`src/rtl/fetch_unit.sv`:
```
// fetch_unit: instruction fetch stage.
// Holds the PC, issues one word read at a time to instruction memory over a
// valid/ready request channel, and presents each returned word with its PC
// to the decoder through a one-entry valid/ready buffer. A redirect replaces
// the PC and squashes any in-flight or buffered instruction from the old path.
//
// Ports:
//   clk, rst                       clock, synchronous active-high reset
//   imem_req_valid/ready/addr      read request channel (addr is always pc)
//   imem_resp_valid/data           read response, one per accepted request
//   redirect_valid/redirect_pc     new fetch target from later stages
//   out_valid/ready                decoder handshake
//   out_instruction/out_pc         fetched word and its address
//   out_fault                      misaligned pc; out_instruction is NOP_INSTR
module fetch_unit #(
   parameter logic [31:0] RESET_PC  = 32'h0000_0000,
   parameter logic [31:0] NOP_INSTR = 32'h0000_0013
) (
   input  logic        clk,
   input  logic        rst,
   output logic        imem_req_valid,
   input  logic        imem_req_ready,
   output logic [31:0] imem_req_addr,
   input  logic        imem_resp_valid,
   input  logic [31:0] imem_resp_data,
   input  logic        redirect_valid,
   input  logic [31:0] redirect_pc,
   output logic        out_valid,
   input  logic        out_ready,
   output logic [31:0] out_instruction,
   output logic [31:0] out_pc,
   output logic        out_fault
);

   typedef enum logic [1:0] {
      S_REQ,
      S_WAIT,
      S_OUT,
      S_HALT
   } state_t;

   state_t      state;
   logic [31:0] pc;
   logic [31:0] req_pc;
   logic        squash;   // a redirect arrived while a response is still owed

   logic        pc_misaligned;

   assign pc_misaligned  = (pc[1:0] != 2'b00);
   assign imem_req_valid = (state == S_REQ) && !rst && !redirect_valid && !pc_misaligned;
   assign imem_req_addr  = pc;

   always_ff @(posedge clk) begin
      if (rst) begin
         state           <= S_REQ;
         pc              <= RESET_PC;
         req_pc          <= '0;
         squash          <= 1'b0;
         out_valid       <= 1'b0;
         out_instruction <= NOP_INSTR;
         out_pc          <= '0;
         out_fault       <= 1'b0;
      end else begin
         case (state)
            S_REQ: begin
               if (redirect_valid) begin
                  pc <= redirect_pc;
               end else if (pc_misaligned) begin
                  out_valid       <= 1'b1;
                  out_fault       <= 1'b1;
                  out_pc          <= pc;
                  out_instruction <= NOP_INSTR;
                  state           <= S_OUT;
               end else if (imem_req_ready) begin
                  req_pc <= pc;
                  state  <= S_WAIT;
               end
            end

            S_WAIT: begin
               if (imem_resp_valid) begin
                  if (squash || redirect_valid) begin
                     // Stale response: consume it and discard.
                     squash <= 1'b0;
                     state  <= S_REQ;
                     if (redirect_valid) begin
                        pc <= redirect_pc;
                     end
                  end else begin
                     out_instruction <= imem_resp_data;
                     out_pc          <= req_pc;
                     out_fault       <= 1'b0;
                     out_valid       <= 1'b1;
                     pc              <= req_pc + 32'd4;
                     state           <= S_OUT;
                  end
               end else if (redirect_valid) begin
                  // Must still wait for the owed response before re-requesting.
                  pc     <= redirect_pc;
                  squash <= 1'b1;
               end
            end

            S_OUT: begin
               if (redirect_valid) begin
                  pc        <= redirect_pc;
                  out_valid <= 1'b0;
                  state     <= S_REQ;
               end else if (out_ready) begin
                  out_valid <= 1'b0;
                  state     <= out_fault ? S_HALT : S_REQ;
               end
            end

            S_HALT: begin
               if (redirect_valid) begin
                  pc    <= redirect_pc;
                  state <= S_REQ;
               end
            end

            default: state <= S_REQ;
         endcase
      end
   end

endmodule

```
`config.mk`:
```
export PLATFORM = ihp-sg13g2
export DESIGN_NAME = fetch_unit
export DESIGN_NICKNAME = d
export VERILOG_FILES = /design/src/rtl/fetch_unit.sv
export SDC_FILE = /design/constraint.sdc
export NUM_CORES = 1
export LEC_CHECK = 0
export BUFFER_PORTS_ARGS = -buffer_cell sg13g2_buf_1
export CORE_UTILIZATION = 40
export CTS_BUF_LIST = sg13g2_buf_4 sg13g2_buf_8
export CTS_CLUSTER_SIZE = 5
export DETAILED_ROUTE_END_ITERATION = 10
export GPL_ROUTABILITY_DRIVEN = 0
export SYNTH_ARGS = -nofsm -noshare
export SYNTH_HDL_FRONTEND = slang
export SYNTH_SLANG_ARGS = --single-unit
```
`constraint.sdc`:
```
create_clock -name clk -period 1.8 [get_ports clk]
set_clock_uncertainty 0.1 [all_clocks]
set_input_delay 0.27 -clock clk [delete_from_list [all_inputs] [get_ports clk]]
set_output_delay 0.27 -clock clk [all_outputs]
set_load 0.01 [all_outputs]
```
`ihp-sg13g2_excerpts/config.mk`:
```
# Excerpt of ihp-sg13g2/config.mk
# A value set with ?= is a default, which the design's own settings replace.
export DONT_USE_CELLS += \
sg13g2_lgcp_1 \
sg13g2_sighold \
sg13g2_slgcp_1 \
sg13g2_dfrbp_2
export IO_PLACER_V ?= Metal2
export IO_PLACER_H ?= Metal3
export CORE_MARGIN ?= 17.5
export PLACE_DENSITY ?= 0.65
export MIN_ROUTING_LAYER    ?= Metal2
export MAX_ROUTING_LAYER    ?= Metal5
```
`ihp-sg13g2_excerpts/tech.lef`:
```
# Excerpt of ihp-sg13g2/lef/sg13g2_tech.lef
LAYER Metal1
  TYPE ROUTING ;
  DIRECTION HORIZONTAL ;
  PITCH 0.42 ;
  WIDTH 0.16 ;
END Metal1
LAYER Metal2
  TYPE ROUTING ;
  DIRECTION VERTICAL ;
  PITCH 0.48 ;
  WIDTH 0.20 ;
END Metal2
LAYER Metal3
  TYPE ROUTING ;
  DIRECTION HORIZONTAL ;
  PITCH 0.42 ;
  WIDTH 0.20 ;
END Metal3
LAYER Metal4
  TYPE ROUTING ;
  DIRECTION VERTICAL ;
  PITCH 0.48 ;
  WIDTH 0.20 ;
END Metal4
LAYER Metal5
  TYPE ROUTING ;
  DIRECTION HORIZONTAL ;
  PITCH 0.42 ;
  WIDTH 0.20 ;
END Metal5
# Excerpt of ihp-sg13g2/lef/sg13g2_stdcell.lef
SITE CoreSite
  CLASS CORE ;
  SIZE 0.48 BY 3.78 ;
END CoreSite
```
`ihp-sg13g2_excerpts/setRC.tcl`:
```
# Excerpt of ihp-sg13g2/setRC.tcl
# Resistance in kohm and capacitance in pF, per um of wire. Final timing uses extracted values instead.
set_layer_rc -layer Metal2 -resistance 2.53519E-03 -capacitance 1.69121E-04
set_layer_rc -layer Metal3 -resistance 1.54329E-03 -capacitance 1.82832E-04
set_layer_rc -layer Metal4 -resistance 6.31424E-04 -capacitance 1.66454E-04
set_layer_rc -layer Metal5 -resistance 6.84051E-04 -capacitance 8.57431E-05
set_wire_rc -signal -resistance 2.07259E-03 -capacitance 1.73072E-04
set_wire_rc -clock -resistance 2.48603E-03 -capacitance 1.44812E-04
```
`ihp-sg13g2_excerpts/cells.lib`:
```
/* Parts of the Liberty data used for synthesis and timing (excerpt, values as in the source). It
   holds, for a selection of cell families, the type with the most total area after synthesis (run
   1). It also covers part of the worst setup path after synthesis (run 1). Delay tables are given
   for some arcs of that path, cut to the rows and columns near its slews and loads. Other cells,
   attributes and tables are omitted. */
/* ihp-sg13g2/lib/sg13g2_stdcell_typ_1p20V_25C.lib */
library (sg13g2_stdcell_typ_1p20V_25C) {
  delay_model : table_lookup;
  capacitive_load_unit (1,pf);
  leakage_power_unit : "1pW";
  time_unit : "1ns";
  voltage_unit : "1V";
  nom_temperature : 25;
  nom_voltage : 1.2;
  operating_conditions (sg13g2_stdcell_typ_1p20V_25C) {
    process : 1;
    temperature : 25;
    voltage : 1.2;
  }
  lu_table_template (TIMING_DELAY_7x7ds1) {
    variable_1 : input_net_transition;
    variable_2 : total_output_net_capacitance;
  }
  cell (sg13g2_a21oi_1) {
    area : 9.072;
    cell_leakage_power : 114.477;
    pin (Y) {
      direction : "output";
      function : "!((A1*A2)+B1)";
    }
    pin (A1) {
      direction : "input";
      capacitance : 0.00301392;
    }
    pin (A2) {
      direction : "input";
      capacitance : 0.00304949;
    }
    pin (B1) {
      direction : "input";
      capacitance : 0.00287829;
    }
  }
  cell (sg13g2_buf_1) {
    area : 7.2576;
    pin (X) {
      direction : "output";
      function : "A";
      timing () {
        related_pin : "A";
        timing_sense : positive_unate;
        timing_type : combinational;
        cell_fall (TIMING_DELAY_7x7ds1) {
          index_1 ("0.0186, 0.0966, 0.174");
          index_2 ("0.0234, 0.039, 0.0648");
          values ( \
            "0.107891, 0.142774, 0.200168", \
            "0.142136, 0.177085, 0.234525", \
            "0.163464, 0.198522, 0.256115" \
          );
        }
      }
    }
    pin (A) {
      direction : "input";
      capacitance : 0.00226339;
    }
  }
  cell (sg13g2_dfrbpq_1) {
    area : 48.9888;
    cell_leakage_power : 510.516;
    pin (Q) {
      direction : "output";
      function : "IQ";
    }
    pin (CLK) {
      direction : "input";
      capacitance : 0.00276968;
    }
    pin (D) {
      direction : "input";
      capacitance : 0.00141962;
    }
    pin (RESET_B) {
      direction : "input";
      capacitance : 0.00508666;
    }
    ff (IQ,IQN) {
      clear : "RESET_B'";
      clocked_on : "CLK";
      next_state : "D";
    }
  }
  cell (sg13g2_mux2_1) {
    area : 18.144;
    cell_leakage_power : 246.339;
    pin (X) {
      direction : "output";
      function : "(!S*A0)+(S*A1)";
    }
    pin (A0) {
      direction : "input";
      capacitance : 0.00278055;
    }
    pin (A1) {
      direction : "input";
      capacitance : 0.00288461;
    }
    pin (S) {
      direction : "input";
      capacitance : 0.00505031;
    }
  }
  cell (sg13g2_nor3_1) {
    area : 9.072;
    pin (Y) {
      direction : "output";
      function : "!(A+B+C)";
      timing () {
        related_pin : "A";
        timing_sense : negative_unate;
        timing_type : combinational;
        cell_rise (TIMING_DELAY_7x7ds1) {
          index_1 ("0.0966, 0.174");
          index_2 ("0.001, 0.0234");
          values ( \
            "0.10234, 0.302984", \
            "0.117871, 0.324683" \
          );
        }
      }
    }
    pin (A) {
      direction : "input";
      capacitance : 0.00301098;
    }
    pin (B) {
      direction : "input";
      capacitance : 0.00302226;
    }
    pin (C) {
      direction : "input";
      capacitance : 0.00289876;
    }
  }
}
```
==> Word-level counts from Yosys, hierarchy flattened <==
Index checks and enable logic that the tools add are counted.
{ "op_classes": {"mux": 37, "n_reduce_logical": 18, "bitwise": 2, "n_addsub": 1, "n_eq_ne": 11} }
{ "op_table": {"columns": ["operator", "count"], "rows": [
  ["$mux W32", 11],
  ["$pmux W32 S2", 3],
  ["$add A32 B3 Y32 const B", 1],
  ["$mux W2", 9],
  ["$mux W1", 11],
  ["$ne A2 B2 Y1 const B", 5],
  ["$reduce_and A5 Y1", 2],
  ["$pmux W2 S4", 1],
  ["$ne A3 B3 Y1 const B", 2],
  ["$reduce_and A6 Y1", 1],
  ["$reduce_bool A2 Y1", 3],
  ["$eq A2 B2 Y1 const B", 2],
  ["$reduce_and A4 Y1", 1],
  ["$logic_and A1 B1 Y1", 3],
  ["$logic_not A1 Y1", 3],
  ["$pmux W1 S3", 1],
  ["$reduce_and A3 Y1", 1],
  ["$reduce_bool A3 Y1", 1],
  ["$reduce_or A3 Y1", 1],
  ["$eq A2 B1 Y1 const B", 1],
  ["$logic_not A2 Y1", 1],
  ["$ne A2 B1 Y1 const B", 1],
  ["$not A1 Y1", 2],
  ["$pmux W1 S2", 1],
  ["$logic_or A1 B1 Y1", 1]
]} }
{ "totals": {"ff_bits": 133, "wordCells": 77, "output_inout_bits": 99} }

==> Longest topological paths before layout <==
Gate-level depths: netlist (run 1).
{ "depth": {"ltp_word": 4, "ltp_mapped": 7, "depth_no_buf": 4} }

==> Least setup slack after synthesis (run 1) <==
OpenSTA, ideal clock, no wires.
{ "synth_path": {"path_kind": "input port to output port", "start": "input port redirect_valid", "end": "output port imem_req_valid", "n_path_buf": 3, "arrival_time_ps": 913, "t_required_ps": 1430, "cell_stages": 4, "slack_ps": 517, "path_cell_list": "buf_1 > buf_1 > buf_1 > nor3_1"} }
{ "synth_via": {"elab_chain_cells": 3} }
{ "synth_rtl": {"columns": ["item", "line_no", "rtl"], "rows": [
  ["start: declaration", "26", "input logic redirect_valid,"],
  ["$logic_not A1 Y1", "50", "assign imem_req_valid = (state == S_REQ) && !rst && !redirect_valid && !pc_misaligned;"],
  ["$logic_and A1 B1 Y1 (2 in a row)", "50", null],
  ["end: declaration", "21", "output logic imem_req_valid,"]
]} }
No other way between the ends.

==> Final worst setup path (run 1) <==
{ "layout_path": {"start": "register req_pc[16]", "end": "register pc[22] (netlist: imem_req_addr[22])"} }
{ "layout_via": {"elab_chain_cells": 4} }
{ "layout_rtl": {"columns": ["item", "line_no", "rtl"], "rows": [
  ["start: declaration", "44", "logic [31:0] req_pc;"],
  ["start signal: assignment", "75", "req_pc <= pc;"],
  ["$add A32 B3 Y32", "94", "pc <= req_pc + 32'd4;"],
  ["$mux W32", "82", "if (squash || redirect_valid) begin"],
  ["$mux W32", "81", "if (imem_resp_valid) begin"],
  ["$pmux W32 S2", "64", "case (state)"],
  ["end signal: assignment", "67", "pc <= redirect_pc;"],
  ["end signal: assignment", "87", "pc <= redirect_pc;"],
  ["end signal: assignment", "94", null],
  ["end: declaration", "43", "logic [31:0] pc;"]
]} }
No other way between the ends.
A chain may end at the register's enable or synchronous reset.

==> The excerpt's cells in the synthesized netlist (run 1) <==
{ "synth_cell_usage": {"columns": ["cell_type", "count", "total_area_um2"], "rows": [
  ["dfrbpq_1", 133, 6515.5],
  ["a21oi_1", 127, 1152.1],
  ["mux2_1", 55, 997.9],
  ["nor3_1", 84, 762.0],
  ["buf_1", 69, 500.8],
  ["types not in the excerpt (27)", 360, 3454.4],
  ["all cells", 828, 13382.8]
]} }

==> Cell delays on the worst setup path before layout (run 1) <==
OpenSTA, ideal clock, no wires.
{ "synth_launch": {"path_kind": "input port to output port", "input_arrival_ns": 0.2700} }
{ "synth_path_arcs": {"columns": ["cell_type", "arc", "edge_in_out", "input_transition_ns", "fanout", "output_load_pF", "cell_delay_ns"], "rows": [
  ["buf_1", "A->X", "fall->fall", 0.0000, 10, 0.0269, 0.1075],
  ["buf_1", "A->X", "fall->fall", 0.0901, 10, 0.0423, 0.1816],
  ["buf_1", "A->X", "fall->fall", 0.1366, 10, 0.0306, 0.1692],
  ["nor3_1", "A->Y", "fall->rise", 0.1022, 1, 0.0100, 0.1842]
]} }
{ "synth_path_end": {"arrival_time_ns": 0.9126, "t_required_ns": 1.4300, "slack_ns": 0.5174} }

==> impl_results.md, run 1 <==
* RSZ-0062 raised after global routing: no
* Gr usage total at 0.0917
* DR WL/cell at 27.1 um
* Final wirelength at 32500 um
* Die Wd at 218 um
* Leakage power figure at 1080 nW
* Vias at 6913
* Distinct cell type count after synthesis at 32
* DR iter-0 viols at 372
* Ports at 169
* Setup violators final at 0
* Register area at 6520 um^2
* DRT Metal2 WL at 16400 um
* Vias in the first global route at 7255
* Worst min path class: in -> reg
* Die Ht at 218 um
* Worst-skew pair later-pin latency at 0.30 ns
* Slew @ Worst Pin at 0.431 ns
* Hold_buf cts at 0
* DR DRC count at 0
* Total power divided by cell area at 494 nW/um^2
* WL Metal3 at 15400 um
* GRT overflow at 0
* Max-fanout violation count at 1
* Register area share after synthesis at 0.487
* Vias per inst at 5.76
* Crit path max fanout at 7
* ANT nets after route at 0
* Peak VDD IR at 8.53 mV
* Post-route setup slack at 0.182 ns
* Largest net degree at the start of global routing at 17
* Post-Syn Instances at 828
* Htree depth at 5
* Initial Util at 0.404
* DP Wirelength at 25500 um
* Failing checks: fanout limit
* Setup CP Type: reg -> reg
* FF+latch count, synth at 133
* Core Area at 33100 um^2
* # nets final at 1268
* CTS Sinks at 133
* Tap cells at 0
* Data arrival, critical path at 1.70 ns
* Post-Place Cells at 1147
* Slew headroom at 0.828
* Clock Tree Root: buf_8
* Fill cells at 1953
* Final Hold Vio Count at 0
* Synth Warn # at 1
* Setup TNS at 0 ns
* Worst-path clk slew at 0.03 ns
* Total CTS buffers at 49
* F_max at 0.618 GHz
* Pins Over Slew Limit at 0
* CTS tree: done
* Max-Cap Viols at 0
* Pre-CTS setup slack at 0.196 ns
* CTS resizes at 0
* Synthesized area per cell at 16.2 um^2
* Tcrit/Tclk final at 0.899
* Fin crit period at 1.62 ns
* Clk buf depth at 3
* Die area at 47500 um^2
* Multi-input gate area at 6000 um^2
* WL Metal4 at 641 um
* Crit path required time at 1.89 ns
* Area grow syn2layout at 26.0%
* Hold slack final at 0.0289 ns
* First-pass GRT wire length at 50100 um
* Ys flop type: dfrbpq_1
* CP endpoint kind: flop
* Drt first pass iters at 5
* Final Util at 0.510
* Fin cells at 1201
* Worst Setup Start Kind: flop
* Post-Syn Area at 13400 um^2
* Post-CTS Setup Inserts at 0
* Status: complete, but fails checks
* Fraction of layout cells with a size suffix above 1 at 0.0633
* Port Buffers at 168
* Rows at 48
* Diode count at 0
* Antenna violations before repair at 0
[cell type report]
type                    instances  share of cell area
clock buffers                  49              0.0685
flip-flops and latches        133               0.386
clock inverters                 5             0.00161
tie cells                     133              0.0572
multi-input cells             586               0.356
inverters                      14             0.00452
repair buffers                281               0.126
[layout by cell type (no fill, tap or decap), drive strengths merged, types with 6 or more instances in the layout]
cell / synthesis / layout
or2: 6 / 6
inv: 14 / 19
nand2: 104 / 104
o21ai: 65 / 65
dfrbpq: 133 / 133
nand2b: 6 / 6
xnor2: 8 / 8
nand3: 12 / 12
nor3: 94 / 94
nor2: 16 / 16
nor4: 18 / 18
nand4: 20 / 20
tiehi: 1 / 133
buf: 94 / 330
and4: 13 / 13
nor2b: 6 / 6
or3: 7 / 7
a22oi: 6 / 6
a21oi: 127 / 127
mux2: 56 / 56
[worst max-delay path, stage by stage (launching register included)]
cell and delay, ns:
dfrbpq_1 0.24, nand4_1 0.33, nor4_2 0.41, buf_1 0.19, and4_1 0.19, nor3_2 0.04
[cell usage after synthesis, types with 12 or more instances]
| master | count | area share |
|---|---|---|
| a21oi_1 | 127 | 0.086 |
| and4_1 | 13 | 0.014 |
| buf_1 | 69 | 0.037 |
| buf_2 | 21 | 0.014 |
| dfrbpq_1 | 133 | 0.49 |
| inv_1 | 14 | 0.0057 |
| mux2_1 | 55 | 0.075 |
| nand2_1 | 104 | 0.056 |
| nand3_1 | 12 | 0.0081 |
| nand4_1 | 20 | 0.016 |
| nor2_1 | 16 | 0.0087 |
| nor3_1 | 84 | 0.057 |
| nor4_1 | 16 | 0.013 |
| o21ai_1 | 65 | 0.044 |
[logic make-up (layout without fill, tap and decap cells)]
logic type,count (synthesis),in the layout,share of synthesized area
buf+inv,108,349,0.0644
other cells,1,133,0.000542
flops,133,133,0.487
compound gates,203,203,0.140
xor+xnor,11,11,0.0119
simple gates,316,316,0.220
mux,56,56,0.0761
[per-stage QoR]
stage          power [mW]  cell area (um^2)
3_5_place_dp         5.38             15700
3_3_place_gp         5.38             15700
2_1_floorplan        5.00             14300
6_report             8.34             16900
5_1_grt              8.65             16900
4_1_cts              8.38             16900
[flip-flops by register name, summed over array words and instances, names as in the netlist]
register and flops:
imem_req_addr 32, out_fault 1, out_instruction 32, out_pc 32
out_valid 1, req_pc 32, squash 1, state 2
[worst paths after layout]
check                                           to  slack, ns                     from  depth (start not counted)
setup reg to reg      imem_req_addr[22]$_SDFF_PP0_       0.18  req_pc[16]$_SDFFE_PP0P_                          5
setup / recovery      imem_req_addr[22]$_SDFF_PP0_       0.18  req_pc[16]$_SDFFE_PP0P_                          5
hold reg to reg            out_pc[31]$_SDFFE_PP0P_       0.19  out_pc[31]$_SDFFE_PP0P_                          2
hold / removal    out_instruction[20]$_SDFFE_PP0P_       0.03       imem_resp_data[20]                          3
[power by group]
part / switching [mW] / total [mW] / internal [mW]
logic: 0.591 / 0.998 / 0.406
clock network: 0.988 / 2.98 / 2.00
registers: 0.103 / 4.35 / 4.25
[metal layers]
layer | share of wire | vias up | track usage
Metal3 | 0.47 | 123 | 0.155
Metal5 | 0 | - | 0
Metal1 | - | 3651 | -
Metal4 | 0.020 | 0 | 0
Metal2 | 0.51 | 3139 | 0.218
No activity file was read; power rests on OpenSTA's default activity.
==> run 2: changes to the inputs <==
--- a/config.mk
+++ b/config.mk
@@ -5,6 +5,7 @@
 export SDC_FILE = /design/constraint.sdc
 export NUM_CORES = 1
 export LEC_CHECK = 0
+export ABC_AREA = 1
 export BUFFER_PORTS_ARGS = -buffer_cell sg13g2_buf_1
 export CORE_UTILIZATION = 40
 export CTS_BUF_LIST = sg13g2_buf_4 sg13g2_buf_8
==> run 2 against run 1 <==
Effect of this change:
- the run ends with fanout limit, setup timing unresolved
- hold slack better by 0.030 ns
- utilization up 4.9 points
- clock power about the same
- critical path depth up 12
- critical endpoint is now imem_req_addr[31]$_SDFF_PP0_
==> impl_results.md, run 2 <==
* Status: complete, but fails checks
* Failing checks: fanout limit, setup timing
* Worst min path class: in -> reg
* Synthesized area per cell at 15.9 um^2
* F_max at 0.445 GHz
* Internal Pwr Total at 7.41 mW
* Core Area at 28200 um^2
* Peak VDD IR at 8.65 mV
* Fin crit period at 2.25 ns
* Clk pwr share at 0.304
* Worst-path clk slew at 0.02 ns
* Area share of the largest cell type after synthesis at 0.563
* Ports at 169
* Data arrival, critical path at 2.33 ns
* Crit path cell chain: nand3_1 > nor3_2 > nand4_1 > nor3_2 > nand4_1 > buf_2 > nor3_2 > nand4_1 > nor3_2 > nand4_1 > buf_4 > nor3_2 > nand3_1 > nand2_1 > nand3_1 > nand2_1 > a21oi_2
* Setup CP Type: reg -> reg
* Synth Warn # at 1
* Rows at 44
* Die area at 42100 um^2
* # nets final at 1229
* Slowest stage cell, crit path: dfrbpq_1
* Post-Syn Instances at 727
* Worst-skew pair later-pin latency at 0.30 ns
* Drt first pass iters at 4
* DP Wirelength at 20600 um
* ANT nets after route at 0
* CTS tree: done
* Switching share of power at 0.240
* Total power divided by cell area at 620 nW/um^2
* Area grow syn2layout at 35.9%
* GRT overflow at 0
* Seq pwr share at 0.510
* Crit path max fanout at 6
* RSZ-0062 raised after global routing: yes
* Diode count at 0
* Distinct cell type count after synthesis at 28
* Max-fanout violation count at 1
* Critical path's most frequent cell: nor3_2
* Total CTS buffers at 49
* Pwr Total at 9.76 mW
* Post-route setup slack at -0.446 ns
* Commonest non-fill, non-tap cell in the layout: buf_1
* P_sw at 2.34 mW
* Top post-synthesis cells by area: dfrbpq_1 56%, a21oi_1 12%, o21ai_1 6.3%
* Antenna violations before repair at 0
* Slew headroom at 0.899
* DP Area at 14300 um^2
* DR iter-0 viols at 323
* Pins Over Slew Limit at 0
* Post-route cell area at 15700 um^2
* Register area share after synthesis at 0.563
* Vias in the first global route at 6339
* Final wirelength at 26600 um
* Setup violators final at 13
* Htree depth at 5
* Max incr delay on CP at 0.18 ns
* CTS Sinks at 133
* Most instantiated cells after synthesis: 152 x a21oi_1, 133 x dfrbpq_1, 92 x nor2_1
* Most frequent cells in the layout: 285 x buf_1, 146 x a21oi_1, 133 x dfrbpq_1, 133 x tiehi, 86 x nor2_1
* Top-count cell post-synth: a21oi_1
* Vias per inst at 5.14
* Final Hold Vio Count at 0
* Ys flop type: dfrbpq_1
* Clk buf depth at 3
* Port Buffers at 168
* Slew @ Worst Pin at 0.252 ns
* Worst Setup Start Kind: flop
* Bufs and invs on worst path at 2
* First-pass GRT wire length at 41900 um
* Die Wd at 205 um
* Die Ht at 205 um
* Leakage power figure at 845 nW
* Pre-CTS setup slack at -0.422 ns
* DR WL/cell at 22.9 um
* Tcrit/Tclk final at 1.25
* Gr usage total at 0.0861
* Hold_buf cts at 0
* FF+latch count, synth at 133
* Crit path required time at 1.88 ns
* Clock Tree Root: buf_8
* Initial Util at 0.411
* Max-Cap Viols at 0
* Tap cells at 0
* DR DRC count at 0
* Combinational share of power at 0.185
* Vias at 5974
* Largest net degree at the start of global routing at 17
* Post-Syn Area at 11600 um^2
* CP endpoint kind: flop
* Cell family with most CP delay: simple AND/OR/NAND/NOR gates
* Cell taking the most area after synthesis: dfrbpq_1
* Fraction of layout cells with a size suffix above 1 at 0.0835
==> run 2: cell count changes in the layout (fill, tap and decap cells not counted), moves of 29 or more <==
| cell | before | now |
|---|---|---|
| a22oi_1 | 6 | 35 |
| inv_1 | 19 | 66 |
| mux2_1 | 55 | 0 |
| nand2_1 | 104 | 50 |
| nor2_1 | 16 | 86 |
| nor3_1 | 84 | 6 |
==> run 2: worst register-to-register path: stages, from the launching register on <==
cell and delay (ns):
dfrbpq_1 0.18, nand3_1 0.13, nor3_2 0.11, nand4_1 0.17, nor3_2 0.11, nand4_1 0.11
buf_2 0.11, nor3_2 0.09, nand4_1 0.18, nor3_2 0.13, nand4_1 0.12, buf_4 0.11
nor3_2 0.16, nand3_1 0.11, nand2_1 0.05, nand3_1 0.07, nand2_1 0.05, a21oi_2 0.05
==> run 2: power groups by stage <==
stage | Combinational [mW] | Clock [mW] | Sequential, mW
floorplan | 0.953 | 0 | 5.05
global placement | 1.79 | 0 | 5.01
detailed placement | 1.80 | 0 | 5.01
CTS | 1.82 | 2.99 | 4.99
global route | 2.05 | 3.16 | 5.03
finish | 1.81 | 2.97 | 4.98
==> run 2: cell type report <==
cell class	instances	area, um^2
fill	1631	12500
sequential	133	6520
multi-input combinational	474	4360
timing repair buffer	306	2360
clock buffer	49	1160
tie	133	965
inverter	62	339
clock inverter	5	27.2
==> run 2: stage by stage <==
| stage | hold WS (ns) | TNS (ns) | util | cells |
|---|---|---|---|---|
| floorplan | 0.169 | -6.64 | - | 859 |
| global placement | 0.182 | -2.52 | 0.507 | 1090 |
| detailed placement | 0.184 | -3.23 | 0.507 | 1090 |
| CTS | 0.0370 | -4.15 | 0.557 | 1171 |
| global route | 0.0262 | -6.65 | 0.558 | 1162 |
| finish | 0.0592 | -3.59 | 0.558 | 1162 |
==> run 2: worst paths after layout <==
kind	slack, ns	endpoint	depth (start not counted)	from
setup / recovery	-0.45	imem_req_addr[31]$_SDFF_PP0_	17	req_pc[4]$_SDFFE_PP0P_
hold / removal	0.06	out_instruction[16]$_SDFFE_PP0P_	3	imem_resp_data[16]
setup reg to reg	-0.45	imem_req_addr[31]$_SDFF_PP0_	17	req_pc[4]$_SDFFE_PP0P_
hold reg to reg	0.19	req_pc[0]$_SDFFE_PP0P_	2	req_pc[0]$_SDFFE_PP0P_
==> run 2: per-layer routing <==
| metal | routed length [um] | global-route usage | vias up |
|---|---|---|---|
| Metal1 | - | - | 3325 |
| Metal2 | 13900 | 0.207 | 2583 |
| Metal3 | 12200 | 0.144 | 66 |
| Metal4 | 411 | 0 | 0 |
| Metal5 | 0 | 0 | - |
==> run 2: cells by family after synthesis <==
| family | count (synthesis) | synth area share |
|---|---|---|
| simple gates | 191 | 0.134 |
| compound gates | 271 | 0.220 |
| buf+inv | 119 | 0.0671 |
| other cells | 1 | 0.000627 |
| xor+xnor | 12 | 0.0151 |
| flops | 133 | 0.563 |
==> run 2: what timing repair did <==
action	4_1_cts	5_1_grt
pin swaps	9	11
setup buffers	27	6
setup endpoints to repair	12	73
gates resized for setup	8	18
cloned	0	0
==> run 3: changes to the inputs <==
--- a/config.mk
+++ b/config.mk
@@ -7,6 +7,7 @@
 export LEC_CHECK = 0
 export ABC_AREA = 1
 export BUFFER_PORTS_ARGS = -buffer_cell sg13g2_buf_1
+export CORE_MARGIN = 22
 export CORE_UTILIZATION = 40
 export CTS_BUF_LIST = sg13g2_buf_4 sg13g2_buf_8
 export CTS_CLUSTER_SIZE = 5
==> run 3 against run 2 <==
Effect of this change:
- the run still ends with fanout limit, setup timing unresolved
- via count down 1.5%
- final cell count fell by 1.2%
- power barely moved
- first-iteration DRC count down 8.0%
- critical path depth shrank 1
- maximum frequency is 1.7% lower
- global-route usage fell by 0.81 points
- setup slack worse by 0.038 ns
- sequential cell count unchanged
- die area rose by 9.0%
- critical path type unchanged
==> impl_results.md, run 3 (synthesized netlist as in run 2, its figures left out) <==
* Status: complete, but fails checks
* Failing checks: fanout limit, setup timing
* Pre-CTS setup slack at -0.442 ns
* Die Ht at 214 um
* Post-route cell area at 15600 um^2
* Slew @ Worst Pin at 0.260 ns
* Crit path max fanout at 6
* Worst-skew pair later-pin latency at 0.30 ns
* Area grow syn2layout at 34.9%
* Antenna violations before repair at 0
* Post-route setup slack at -0.484 ns
* Diode count at 0
* Commonest non-fill, non-tap cell in the layout: buf_1
* Fin crit period at 2.28 ns
* # nets final at 1215
* Initial Util at 0.409
* CP endpoint kind: flop
* Worst-path clk slew at 0.03 ns
* Multi-input gate area at 4350 um^2
* DP Area at 14300 um^2
* Leakage power figure at 865 nW
* Htree depth at 5
* Worst min path class: in -> reg
* Fraction of layout cells with a size suffix above 1 at 0.0889
* Data arrival, critical path at 2.36 ns
* Most frequent cells in the layout: 264 x buf_1, 147 x a21oi_1, 133 x dfrbpq_1, 133 x tiehi, 85 x nor2_1
* Drt first pass iters at 4
* Tcrit/Tclk final at 1.27
* WL Metal4 at 372 um
* Clock Tree Root: buf_8
* Uppermost layer routed: Metal4
* CTS tree: done
* Peak VDD IR at 28.7 mV
* GRT overflow at 0
* Flop2flop setup slack at -0.48 ns
* Pins Over Slew Limit at 0
* Port Buffers at 168
* Hold worst-path end: out_instruction[21]$_SDFFE_PP0P_
* Ports at 169
* Final Util at 0.552
* Setup violators final at 13
* F_max at 0.438 GHz
* Vias at 5884
* Setup TNS at -4.14 ns
* Slew headroom at 0.896
* Hold depth at 3
* Tap cells at 0
* Fin cells at 1148
* Worst r2r src: req_pc[4]$_SDFFE_PP0P_
* Max-fanout violation count at 1
* ANT nets after route at 0
* CP Launch Point: req_pc[4]$_SDFFE_PP0P_
* FF-to-FF path depth at 16
* HP Start: imem_resp_data[21]
* First-pass GRT wire length at 40600 um
* DR WL/cell at 23.2 um
* DRT Metal2 WL at 13800 um
* Gr usage total at 0.0780
* Register area at 6520 um^2
* Clk buf depth at 3
* DP Wirelength at 21100 um
* DR iter-0 viols at 297
* RSZ-0062 raised after global routing: yes
* Final wirelength at 26700 um
* Vias per inst at 5.13
* Final Hold Vio Count at 0
* Worst Setup Start Kind: flop
* Die Wd at 214 um
* WL Metal3 at 12500 um
* Reg-to-reg endpoint: imem_req_addr[29]$_SDFF_PP0_
* Largest net degree at the start of global routing at 17
* Fill cells at 1610
* Rows at 44
* CTS Sinks at 133
* Core Area at 28300 um^2
* Setup CP Type: reg -> reg
* DR DRC count at 0
* Post-Place Cells at 1084
* Max-Cap Viols at 0
* Die area at 45800 um^2
* Total CTS buffers at 49
* Crit path required time at 1.88 ns
* Total power divided by cell area at 626 nW/um^2
* Vias in the first global route at 6136
==> run 3: power breakdown <==
group / switching [mW] / internal [mW] / total (mW)
registers: 0.220 / 4.76 / 4.98
logic: 1.15 / 0.676 / 1.82
clock network: 0.965 / 1.99 / 2.96
total: 2.33 / 7.43 / 9.77
==> run 3: through the flow <==
stage | hold slack [ns] | total power, mW
6_report | 0.0611 | 9.77
2_1_floorplan | 0.169 | 6.00
5_1_grt | 0.0246 | 10.2
3_3_place_gp | 0.180 | 6.81
3_5_place_dp | 0.186 | 6.84
4_1_cts | 0.0359 | 9.82
==> run 3: worst max path at each step <==
stage / endpoint / cells past startpoint
floorplan: imem_req_addr[31]$_SDFF_PP0_ / 16
global placement: imem_req_addr[31]$_SDFF_PP0_ / 17
detailed placement: imem_req_addr[29]$_SDFF_PP0_ / 16
CTS: imem_req_addr[29]$_SDFF_PP0_ / 16
global route: imem_req_addr[30]$_SDFF_PP0_ / 16
finish: imem_req_addr[29]$_SDFF_PP0_ / 16
==> run 3: per-layer routing <==
layer / vias up / GRT usage
Metal1: 3288 / -
Metal3: 82 / 0.133
Metal5: - / 0
Metal2: 2514 / 0.184
Metal4: 0 / 0.000196
==> run 3: cell type report <==
cell class              instances  area share
flip-flops and latches        133       0.418
clock buffers                  49      0.0741
tie cells                     133      0.0619
multi-input cells             474       0.278
repair buffers                292       0.145
clock inverters                 5     0.00174
inverters                      62      0.0217
==> run 3: what timing repair did <==
item	CTS	global route
setup buffers	5	6
pin swaps	3	7
gates resized for setup	6	18
gates cloned	0	0
hold buffers	0	0
endpoints found under the setup margin	12	55
==> run 3: worst max-delay path: stages, from the launching register on <==
cell      delay (ns)
dfrbpq_1        0.18
nand3_1         0.12
nor3_2          0.11
nand4_1         0.18
nor3_2          0.12
nand4_1         0.12
buf_2           0.11
nor3_2          0.08
nand4_1         0.19
nor3_2          0.13
nand4_1         0.12
buf_4           0.11
nor3_2          0.17
xnor2_1         0.15
nor2_2          0.06
a21oi_2         0.07
a21oi_2         0.06
